===== config.mk =====
export PLATFORM = ihp-sg13g2
export DESIGN_NAME = dutb_run_ctrl
export DESIGN_NICKNAME = d
export VERILOG_FILES = /design/src/rtl/dutb_run_ctrl.sv
export SDC_FILE = /design/constraint.sdc
export NUM_CORES = 1
export LEC_CHECK = 0
export BUFFER_PORTS_ARGS = -buffer_cell sg13g2_buf_2
export CAP_MARGIN = 20
export CORE_ASPECT_RATIO = 1.2
export CORE_UTILIZATION = 25
export DETAILED_ROUTE_END_ITERATION = 10
export SYNTH_ARGS = -nofsm -noshare
export SYNTH_HDL_FRONTEND = slang
export SYNTH_SLANG_ARGS = --single-unit

===== constraint.sdc =====
create_clock -name clk -period 1.65 [get_ports clk]
set_input_delay 0.33 -clock clk [delete_from_list [all_inputs] [get_ports clk]]
set_output_delay 0.33 -clock clk [all_outputs]
set_load 0.01 [all_outputs]

===== src/rtl/dutb_run_ctrl.sv =====
// rtl/dutb_run_ctrl.sv - run sequencer: slot grants, result tally, final status
module dutb_run_ctrl #(
    parameter int P_MAX_FAIL_NUM    = 16,
    parameter int P_MAX_TXN_NUM     = 1024,
    parameter int P_MAX_OUTSTANDING = 4,
    parameter int P_TIMEOUT_CYCLES  = 4096,
    parameter int P_CNT_WIDTH       = 16
) (
    input  logic                   clk,
    input  logic                   rst_n,
    input  logic                   start_i,
    input  logic                   abort_i,
    output logic                   drv_req_o,
    input  logic                   drv_ack_i,
    input  logic                   chk_valid_i,
    input  logic                   chk_pass_i,
    output logic                   busy_o,
    output logic                   done_o,
    output logic [2:0]             status_o,
    output logic [P_CNT_WIDTH-1:0] txn_cnt_o,
    output logic [P_CNT_WIDTH-1:0] pass_cnt_o,
    output logic [P_CNT_WIDTH-1:0] fail_cnt_o,
    output logic                   err_o
);
    localparam int WD_W = (P_TIMEOUT_CYCLES > 2) ? $clog2(P_TIMEOUT_CYCLES) : 1;

    localparam logic [P_CNT_WIDTH-1:0] CNT_MAX  = '1;
    localparam logic [P_CNT_WIDTH-1:0] TXN_MAX  = P_CNT_WIDTH'(P_MAX_TXN_NUM);
    localparam logic [P_CNT_WIDTH-1:0] FAIL_MAX = P_CNT_WIDTH'(P_MAX_FAIL_NUM);
    localparam logic [7:0]             OUT_MAX  = 8'(P_MAX_OUTSTANDING);
    localparam logic [WD_W-1:0]        WD_LAST  = WD_W'(P_TIMEOUT_CYCLES - 1);
    localparam logic [WD_W-1:0]        WD_SAT   = '1;

    localparam logic [2:0] ST_NONE       = 3'd0;
    localparam logic [2:0] ST_PASS       = 3'd1;
    localparam logic [2:0] ST_FAIL       = 3'd2;
    localparam logic [2:0] ST_FAIL_LIMIT = 3'd3;
    localparam logic [2:0] ST_TIMEOUT    = 3'd4;
    localparam logic [2:0] ST_ABORT      = 3'd5;

    typedef enum logic [1:0] {
        IDLE = 2'd0,
        RUN  = 2'd1,
        DONE = 2'd2
    } state_t;

    state_t                 state, state_n;
    logic [P_CNT_WIDTH-1:0] txn, txn_n, pass, pass_n, fail, fail_n;
    logic [7:0]             outs, outs_n;
    logic [WD_W-1:0]        wdog, wdog_n;
    logic [2:0]             status, status_n;
    logic                   err, err_n;
    logic                   issue, res_ok;

    assign busy_o     = (state == RUN);
    assign done_o     = (state == DONE);
    assign drv_req_o  = busy_o && (txn < TXN_MAX) && (outs < OUT_MAX);
    assign issue      = drv_req_o && drv_ack_i;
    // A result is only accepted if something is (or is becoming) in flight
    assign res_ok     = busy_o && chk_valid_i && ((outs != 8'd0) || issue);
    assign status_o   = status;
    assign txn_cnt_o  = txn;
    assign pass_cnt_o = pass;
    assign fail_cnt_o = fail;
    assign err_o      = err;

    always_ff @(posedge clk) begin
        if (!rst_n) begin
            state  <= IDLE;
            txn    <= '0;
            pass   <= '0;
            fail   <= '0;
            outs   <= '0;
            wdog   <= '0;
            status <= ST_NONE;
            err    <= 1'b0;
        end else begin
            state  <= state_n;
            txn    <= txn_n;
            pass   <= pass_n;
            fail   <= fail_n;
            outs   <= outs_n;
            wdog   <= wdog_n;
            status <= status_n;
            err    <= err_n;
        end
    end

    always_comb begin
        state_n  = state;
        txn_n    = txn;
        pass_n   = pass;
        fail_n   = fail;
        outs_n   = outs;
        wdog_n   = wdog;
        status_n = status;
        err_n    = err;
        case (state)
            IDLE, DONE: begin
                if (start_i) begin
                    state_n  = RUN;
                    txn_n    = '0;
                    pass_n   = '0;
                    fail_n   = '0;
                    outs_n   = '0;
                    wdog_n   = '0;
                    status_n = ST_NONE;
                    err_n    = 1'b0;
                end
            end
            RUN: begin
                if (issue && txn != CNT_MAX) txn_n = txn + P_CNT_WIDTH'(1);
                if (res_ok && chk_pass_i && pass != CNT_MAX) pass_n = pass + P_CNT_WIDTH'(1);
                if (res_ok && !chk_pass_i && fail != CNT_MAX) fail_n = fail + P_CNT_WIDTH'(1);
                if (issue && !res_ok) outs_n = outs + 8'd1;
                else if (res_ok && !issue) outs_n = outs - 8'd1;
                if (chk_valid_i && !res_ok) err_n = 1'b1;
                if (issue || res_ok) wdog_n = '0;
                else if (wdog != WD_SAT) wdog_n = wdog + WD_W'(1);

                // Exit conditions in priority order, judged on post-update counts
                if (abort_i) begin
                    state_n  = DONE;
                    status_n = ST_ABORT;
                end else if (fail_n == FAIL_MAX) begin
                    state_n  = DONE;
                    status_n = ST_FAIL_LIMIT;
                end else if (wdog == WD_LAST && !issue && !res_ok) begin
                    state_n  = DONE;
                    status_n = ST_TIMEOUT;
                end else if (txn_n == TXN_MAX && outs_n == 8'd0) begin
                    state_n  = DONE;
                    status_n = (fail_n == '0) ? ST_PASS : ST_FAIL;
                end
            end
            default: state_n = IDLE;
        endcase
    end
endmodule


Yosys cells after proc, flatten, opt, wreduce, memory -nomap -nowiden. Index checks and enable logic that the tools add are counted.

Add/sub/neg operators: 6. Mux-type cells: 34. Order comparisons: 2. Reduce and logical (&&, ||, !) cells: 33. Equality and inequality tests: 14.

Operators with widths (count): 16-bit two-way mux (6); 16-bit one-hot mux with 2 select lines (3); 16-bit by 1-bit adder with 16-bit output (second input constant) (3); 16-bit inequality test (second input constant) (3); 12-bit two-way mux (3); 8-bit two-way mux (4); 12-bit one-hot mux with 2 select lines (1); 16-bit by 11-bit equality test with 1-bit output (second input constant) (1); 16-bit by 5-bit equality test with 1-bit output (second input constant) (1); 1-bit logical AND (16); 16-bit logical NOT (1); 16-bit by 11-bit < comparator with 1-bit output (second input constant) (1); 8-bit one-hot mux with 2 select lines (1); 3-bit two-way mux (5); 12-bit by 1-bit adder with 12-bit output (second input constant) (1); 12-bit equality test (second input constant) (1); 2-bit two-way mux (6); 12-bit inequality test (second input constant) (1); 3-bit AND reduction (4); 8-bit by 1-bit adder with 8-bit output (second input constant) (1); 8-bit logical NOT (1); 8-bit by 3-bit < comparator with 1-bit output (second input constant) (1); 8-bit nonzero test (1); 8-bit by 1-bit subtractor with 8-bit output (second input constant) (1); other kinds (16) (22).

Register bits: 74. Output and inout bits: 55. Input bits: 7. Word-level logic and storage cells: 97.

Logic depth before layout (Yosys ltp). Gate-level depths: netlist (run 1).

Depth in word-level cells: 17. Mapped depth: 13. Depth with buffers taken out: 9.

Worst setup path after synthesis (run 1). No wires, ideal clock.

Kind: in2reg. Start: input port drv_ack_i. End: register status[2] (netlist: status_o[2]). Path slack: 0.014 ns. Cell stages on the path: 10. Arrival: 1.510 ns. Required time: 1.524 ns. Path buffers: 2. Library setup time: 0.126 ns. Path through: nor2b_1 -> nand4_1 -> buf_2 -> a21oi_2 -> buf_4 -> nand4_1 -> a22oi_1 -> nand3_1 -> a22oi_1 -> a21oi_1.

Longest elaborated chain between the ends: 11. Elaborated cells on any way between the ends: 29. Those cells by class: eq/ne: 3; mux: 11; reduce/logical: 15.

RTL lines: start: declaration (line 14) `input logic drv_ack_i,`; 1-bit logical AND (*) (line 58) `assign issue = drv_req_o && drv_ack_i;`; 1-bit logical OR (line 60) `assign res_ok = busy_o && chk_valid_i && ((outs != 8'd0) || issue);`; 1-bit logical AND (line 60); 1-bit logical AND (tied with other cells) (2 in series) (line 114) `if (res_ok && !chk_pass_i && fail != CNT_MAX) fail_n = fail + P_CNT_WIDTH'(1);`; 16-bit two-way mux or 8-bit two-way mux (tied branches) (line 114, 115); 16-bit two-way mux or 8-bit two-way mux (tied branches) (line 98) `case (state)`; 16-bit by 5-bit equality test with 1-bit output or 8-bit logical NOT (tied branches) (line 125, 131); 3-bit two-way mux or 1-bit logical AND (tied branches) (line 125, 131); 3-bit two-way mux or 5-bit by 2-bit inequality test with 1-bit output (tied branches); 3-bit one-hot mux with 2 select lines or 3-bit AND reduction (tied branches); end signal: assignment (line 84) `status <= status_n;`; end: declaration (line 51) `logic [2:0] status, status_n;`.

Every way passes the cells marked *; elsewhere a longest branch is shown, timed or not. The select of a mux whose other input is x is not followed. A chain may end at the register's enable or synchronous reset.

Worst setup path after layout (run 1).
Start: register outs[7]. End: register status[0] (netlist: status_o[0]).

Longest elaborated chain between the ends: 16. Elaborated cells on any way between the ends: 37. Those cells by class: add/sub: 2; order compare: 1; eq/ne: 3; mux: 13; reduce/logical: 18.

RTL lines: start: declaration (line 49) `logic [7:0] outs, outs_n;`; start signal: assignment (line 82) `outs <= outs_n;`; 8-bit by 3-bit < comparator with 1-bit output (line 57) `assign drv_req_o = busy_o && (txn < TXN_MAX) && (outs < OUT_MAX);`; 1-bit logical AND (line 57); 1-bit logical AND (line 58); 1-bit logical OR (line 60); 1-bit logical AND (line 60); 1-bit logical AND (2 in series) (line 114); 16-bit two-way mux (line 114); 16-bit two-way mux (line 98); 16-bit logical NOT (line 133) `status_n = (fail_n == '0) ? ST_PASS : ST_FAIL;`; 2-bit two-way mux (line 133); 3-bit two-way mux (line 131) `end else if (txn_n == TXN_MAX && outs_n == 8'd0) begin`; 3-bit two-way mux (line 128) `end else if (wdog == WD_LAST && !issue && !res_ok) begin`; 3-bit two-way mux (line 125) `end else if (fail_n == FAIL_MAX) begin`; 3-bit two-way mux (line 122) `if (abort_i) begin`; 3-bit one-hot mux with 2 select lines (line 98).

Several ways; a longest one is shown, not always the timed one. The select of a mux whose other input is x is not followed.

==> summary.log, run 1 <==
[run_status] failing checks max-fanout violations, negative setup slack
[layout] Sequential cell area 3630 um2
[timing] Worst Hold Slack 0.227 ns
[clock_tree] clock buffers created by TritonCTS 17
[timing] Finish-stage setup viols 2
[layout] signed area change from the synthesized netlist to the final layout 32.5%
[grt] All-Layer GR Usage 0.0560
[floorplanning] Rows 52
[clock_tree] CTS Sinks 74
[layout] antenna diode count 0
[logic_synthesis] library cell with the largest summed area after synthesis dfrbpq_1
[clock_tree] clock-pin slew reported for the worst setup and hold paths after clock tree synthesis 0.03 ns
[pwr] internal power consumption 4.01 mW
[timing] Max Fclk 582 MHz
[timing] Final TNS setup -0.133 ns
[layout] count of filler cells inserted in the layout 2178
[timing] pins over their fanout limit 1
[clock_tree] H-Tree Level Count 4
[logic_synthesis] Yosys cell types 35
[clock_tree] source-to-sink clock delay at the later pin of the worst-skew pair 0.30 ns
[grt] number of global-route vias before repair 4660
[timing] worst slew margin relative to its limit 0.882
[setup_path] class of the most critical setup path reg2reg
[floorplanning] area enclosed by the die boundary 47500 um2
[setup_path] endpoint required time on the critical path 1.82 ns
[logic_synthesis] top cells by area, synth dfrbpq_1 43%, a21oi_1 7.3%, o21ai_1 6.1%
[route] highest signal layer in the routed design Metal5
[grt] overall overflow remaining after global route 0
[route] via count 4879
[floorplanning] Chip Height 235 um
[logic_synthesis] synthesized netlist cell count 575
[pwr] VDD IR max 0.0138 V
[clock_tree] Bufs on Longest Clock Path 2
[grt] largest net degree at the start of global routing 17
[logic_synthesis] mean instance size in the synthesized netlist 14.5 um2
[clock_tree] number of hold-repair buffers added at the cts stage 0
[layout] multi-input logic area 4280 um2
[route] total Metal3 wirelength after detailed routing 7700 um
[layout] nets 833
[route] post-route antenna net violation count 0
[timing] worst setup margin -0.0670 ns
[route] Final Routed Wirelength 19400 um
[layout] fraction of layout cells with a size suffix above 1 0.154
[place] count of buffers from port buffering 61
[floorplanning] Well-Tap Cells 0
[timing] final worst-path cycle share 1.04
[logic_synthesis] netlist area before placement 8350 um2
[pwr] clock share of power 0.434
[run_status] result of the run finished, violations left
[place] gp weighted congestion 0.476
[logic_synthesis] Yosys top cell area share 0.434
[logic_synthesis] sequential share of the synthesized area 0.434
[place] minimum setup slack after placement -0.134 ns
[place] placed cells 796
[layout] number of standard cells in the layout, taps in and fillers out 830
[route] Metal2 Routed Length 10800 um
[logic_synthesis] total of flip-flops plus latches after synthesis 74
[timing] Final Hold Vio Count 0
[pwr] Logic pwr share 0.057
[layout] utilization of the core after routing 0.339
[route] wire length per cell after detailed routing 23.4 um
[place] Final HPWL DP 15200 um
[floorplanning] DIE WIDTH 202 um
[pwr] sw frac 0.168
[pwr] power share of the sequential group 0.510
[timing] largest clock skew in the final design 0.00535 ns
[min_path] Hold WC Path Type in2reg
[pwr] switching component of the power 0.808 mW
[route] remaining routing DRC violations 0
[pwr] leakage power 1400 nW
[clock_tree] CTS tree done
[setup_path] crit path capture type flop
[grt] global-route wire length before repair 30500 um
[setup_path] worst-path maximum fanout 4
[run] max-cap check violation count 0
[route] Detailed Routing Iterations Pass 1 5
[floorplanning] Floorplan Core Area 32600 um2
[route] Detailed Route Iter0 Violations 272
[logic_synthesis] synth warn 1
[route] total length of routed Metal4 wires 926 um
[route] ratio of routed vias to standard cells 5.88
[pwr] power per cell area 435 nW/um2
[setup_path] Worst Setup Start Kind flop
[timing] measured slew at the worst slew-check pin 0.297 ns
[timing] unrepaired setup endpoints after global routing yes
[timing] number of pins exceeding their max-slew limit in the final report 0
[floorplanning] boundary pin count 62
[timing] min cycle time layout 1.72 ns
[floorplanning] initial core utilization 0.256
[grt] antenna violations before repair 0
[clock_tree] library cell used as clock root buffer buf_8
[setup_path] arrival time at the worst endpoint 1.88 ns
==> power by group through the flow <==
stage	Clock, mW	Combinational (mW)	Sequential, mW
after floorplan	0	0.158	2.47
after global placement	0	0.261	2.47
after detailed placement	0	0.262	2.47
after CTS	2.14	0.263	2.45
after global routing	2.21	0.306	2.45
final	2.09	0.274	2.45
==> cell families after synthesis <==
group / after synthesis / synth area share
other: 1 / 0.000869
AOI/OAI and AO/OA: 147 / 0.169
muxes: 1 / 0.00217
and+or+nand+nor: 279 / 0.317
DFF: 74 / 0.434
buffers and inverters: 64 / 0.0613
xor gates and xnor gates: 9 / 0.0156
==> critical path: stages (launching register included) <==
cell and delay (ns):
dfrbpq_1 0.17, or3_1 0.20, buf_1 0.10, nor4_2 0.16, buf_2 0.12, nand4_1 0.12, a221oi_1 0.19, nand4_1 0.23
o21ai_1 0.14, a21oi_1 0.08, o21ai_1 0.08
==> sequential cells by signal (all words and copies together), names as in the netlist <==
name / flops
txn_cnt_o: 16
outs: 8
status_o: 3
state: 2
pass_cnt_o: 16
wdog: 12
fail_cnt_o: 16
err_o: 1
==> synth_stat cells <==
library cell	instances
buf_1	28
xnor2_1	1
nor2b_1	7
a21o_1	11
and4_1	6
nor2_1	62
dfrbpq_1	74
nand2_1	29
and3_1	13
a21oi_2	2
inv_4	1
a22oi_1	9
xor2_1	8
o21ai_1	56
nand2b_2	1
nand4_1	22
a21oi_1	67
buf_4	3
or4_1	4
a221oi_1	2
nor3_2	1
nor3_1	23
nand3_1	38
buf_8	2
nand2b_1	8
tiehi	1
or3_1	6
nand3b_1	10
or2_1	7
mux2_1	1
nor4_1	8
inv_1	18
nor4_2	4
buf_2	12
and2_1	30
==> routing by layer <==
metal | vias to the layer above | track usage
Metal1 | 2536 | -
Metal2 | 2206 | 0.153
Metal3 | 135 | 0.0790
Metal4 | 2 | 0.00152
Metal5 | - | 0
==> cell usage in the layout, fill, tap and decap left out, types with 27 or more instances in the layout <==
cell,synthesis,layout
nand2_1,29,27
and2_1,30,28
o21ai_1,56,56
nor2_1,62,62
dfrbpq_1,74,70
a21oi_1,67,66
buf_1,28,118
buf_2,12,76
tiehi,1,74
nand3_1,38,38
==> timing repair <==
action / CTS / global route
resized for setup: 3 / 18
setup buffers: 1 / 12
pin swaps: 7 / 14
setup endpoints to repair: 5 / 38
==> metrics by stage <==
stage / total power, mW / instance area [um2]
after global routing: 4.97 / 11100
final: 4.82 / 11100
after CTS: 4.86 / 10900
after detailed placement: 2.74 / 10100
after global placement: 2.74 / 10100
after floorplan: 2.63 / 8880
==> worst paths after layout <==
kind / startpoint / to / slack (ns) / depth (start not counted)
worst min register to register: wdog[11]$_SDFFE_PN0P_ / wdog[11]$_SDFFE_PN0P_ / 0.31 / 2
worst max-delay path: outs[7]$_SDFFE_PN0P_ / status_o[0]$_SDFFE_PN0P_ / -0.07 / 10
worst max register to register: outs[7]$_SDFFE_PN0P_ / status_o[0]$_SDFFE_PN0P_ / -0.07 / 10
worst min-delay path: rst_n / pass_cnt_o[8]$_SDFFE_PN0P_ / 0.23 / 2
==> layout make-up <==
class | count | share of cell area
clock buffer | 17 | 0.0678
inverter | 19 | 0.00984
clock inverter | 6 | 0.00295
timing repair buffer | 204 | 0.155
multi-input combinational | 436 | 0.387
tie | 74 | 0.0486
sequential | 74 | 0.328
Power figures use the tool's default switching activity.
==> inputs of run 2 (changes only) <==
CORE_UTILIZATION = 50   (was 25)
PLACE_DENSITY = 0.74   (was unset)
SLEW_MARGIN = 30   (was unset)
==> summary.log, run 2 (synthesis results as in run 1) <==
[place] placed cells 778
[setup_path] class of the most critical setup path reg2reg
[layout] utilization of the core after routing 0.675
[timing] largest clock skew in the final design 0.00572 ns
[floorplanning] Floorplan Core Area 16400 um2
[clock_tree] clock-pin slew reported for the worst setup and hold paths after clock tree synthesis 0.03 ns
[route] wire length per cell after detailed routing 22.8 um
[route] Detailed Route Iter0 Violations 372
[layout] nets 824
[floorplanning] boundary pin count 62
[setup_path] arrival time at the worst endpoint 1.86 ns
[timing] Finish-stage setup viols 4
[clock_tree] library cell used as clock root buffer buf_8
[place] Final HPWL DP 14100 um
[grt] overall overflow remaining after global route 0
[setup_path] worst-path maximum fanout 4
[pwr] Final Total Pwr 4.81 mW
[timing] final worst-path cycle share 1.03
[grt] number of global-route vias before repair 4720
[floorplanning] Well-Tap Cells 0
[floorplanning] DIE WIDTH 153 um
[setup_path] cell depth of the worst flop-to-flop path 9
[clock_tree] Bufs on Longest Clock Path 2
[floorplanning] Chip Height 177 um
[min_path] instance count along the most critical hold path 2
[setup_path] Worst Setup Start Kind flop
[grt] global-route wire length before repair 29600 um
[layout] most frequent standard cell in the layout excluding fill and tap cells buf_1
[route] Final Routed Wirelength 18700 um
[layout] antenna diode count 0
[clock_tree] CTS tree done
[pwr] leakage power 395 nW
[timing] pins over their fanout limit 1
[timing] Max Fclk 589 MHz
[timing] unrepaired setup endpoints after global routing yes
[clock_tree] clock buffers created by TritonCTS 17
[grt] antenna violations before repair 0
[timing] measured slew at the worst slew-check pin 0.244 ns
[layout] top library cells by usage in the layout, fill and taps aside 108 x buf_1, 77 x buf_2, 74 x tiehi
[floorplanning] Rows 37
[pwr] VDD IR max 0.0207 V
[clock_tree] source-to-sink clock delay at the later pin of the worst-skew pair 0.30 ns
[timing] min cycle time layout 1.70 ns
[layout] number of standard cells in the layout, taps in and fillers out 821
[place] minimum setup slack after placement -0.163 ns
[clock_tree] H-Tree Level Count 4
[min_path] Hold WC Path Type in2reg
[timing] Final TNS setup -0.162 ns
[floorplanning] initial core utilization 0.508
[clock_tree] number of hold-repair buffers added at the cts stage 0
[route] post-route antenna net violation count 0
[layout] post-route design area 11100 um2
[timing] Final Hold Vio Count 0
[setup_path] crit path capture type flop
[route] ratio of routed vias to standard cells 6.03
[grt] All-Layer GR Usage 0.0937
[place] gp weighted congestion 0.496
[timing] worst setup margin -0.0466 ns
[pwr] power per cell area 433 nW/um2
[timing] number of pins exceeding their max-slew limit in the final report 0
[setup_path] endpoint required time on the critical path 1.82 ns
[route] via count 4953
[clock_tree] CTS Sinks 74
[floorplanning] area enclosed by the die boundary 27000 um2
[layout] signed area change from the synthesized netlist to the final layout 32.9%
[layout] fraction of layout cells with a size suffix above 1 0.175
[run_status] result of the run finished, violations left
[route] Detailed Routing Iterations Pass 1 4
[timing] Worst Hold Slack 0.268 ns
[route] remaining routing DRC violations 0
[run] max-cap check violation count 0
[grt] largest net degree at the start of global routing 17
[setup_path] slack of the worst reg-to-reg path -0.05 ns
[timing] worst slew margin relative to its limit 0.903
[place] standard cell area after detailed placement 9930 um2
[run_status] failing checks max-fanout violations, negative setup slack
[place] count of buffers from port buffering 61
-- run 2: changes by cell type in the layout (fill, tap and decap cells not counted), moves of 3 or more --
| cell | change |
|---|---|
| nor2_1 | -5 |
| nor3_2 | +4 |
| nor3_1 | -4 |
| a21oi_1 | -4 |
| buf_4 | -3 |
| buf_8 | +3 |
| buf_1 | -10 |
| nor2_2 | +5 |
| a21oi_2 | +4 |
-- run 2: path summary, 6_finish.rpt --
path | startpoint | to
max | outs[5]$_SDFFE_PN0P_ | status_o[1]$_SDFFE_PN0P_
min | rst_n | pass_cnt_o[5]$_SDFFE_PN0P_
max reg2reg | outs[5]$_SDFFE_PN0P_ | status_o[1]$_SDFFE_PN0P_
min reg2reg | wdog[11]$_SDFFE_PN0P_ | wdog[11]$_SDFFE_PN0P_
-- run 2: worst max-delay path, stage by stage, from the launching register on --
cell,delay [ns]
dfrbpq_1,0.17
or3_1,0.22
nor4_2,0.19
buf_1,0.12
nand4_1,0.11
o21ai_1,0.20
nand4_1,0.21
nor4_1,0.16
a22oi_1,0.09
a21oi_1,0.09
-- run 2: power breakdown --
| part | total (mW) | internal, mW | switching, mW |
|---|---|---|---|
| combinational | 0.267 | 0.0938 | 0.173 |
| clock | 2.09 | 1.46 | 0.628 |
| sequential | 2.45 | 2.45 | 0.00774 |
| total | 4.81 | 4.00 | 0.809 |
-- run 2: timing repair --
item	4_1_cts	5_1_grt
endpoints found under the setup margin	12	37
setup buffers	7	15
pin swaps	22	43
resized for setup	12	35
-- run 2: per-layer routing --
layer   track usage  vias to the layer above  wire length (um)
Metal2        0.259                     2270             10500
Metal4      0.00240                        0               921
Metal1            -                     2517                 -
Metal3        0.130                      166              7290
Metal5            0                        -                 0
-- run 2: area by class of cell --
| type | count | area [um2] |
|---|---|---|
| Timing Repair Buffer | 195 | 1680 |
| Clock buffer | 17 | 749 |
| Inverter | 19 | 109 |
| Multi-Input combinational cell | 436 | 4350 |
| Fill cell | 861 | 5350 |
| Sequential cell | 74 | 3630 |
| Tie cell | 74 | 537 |
| Clock inverter | 6 | 32.7 |
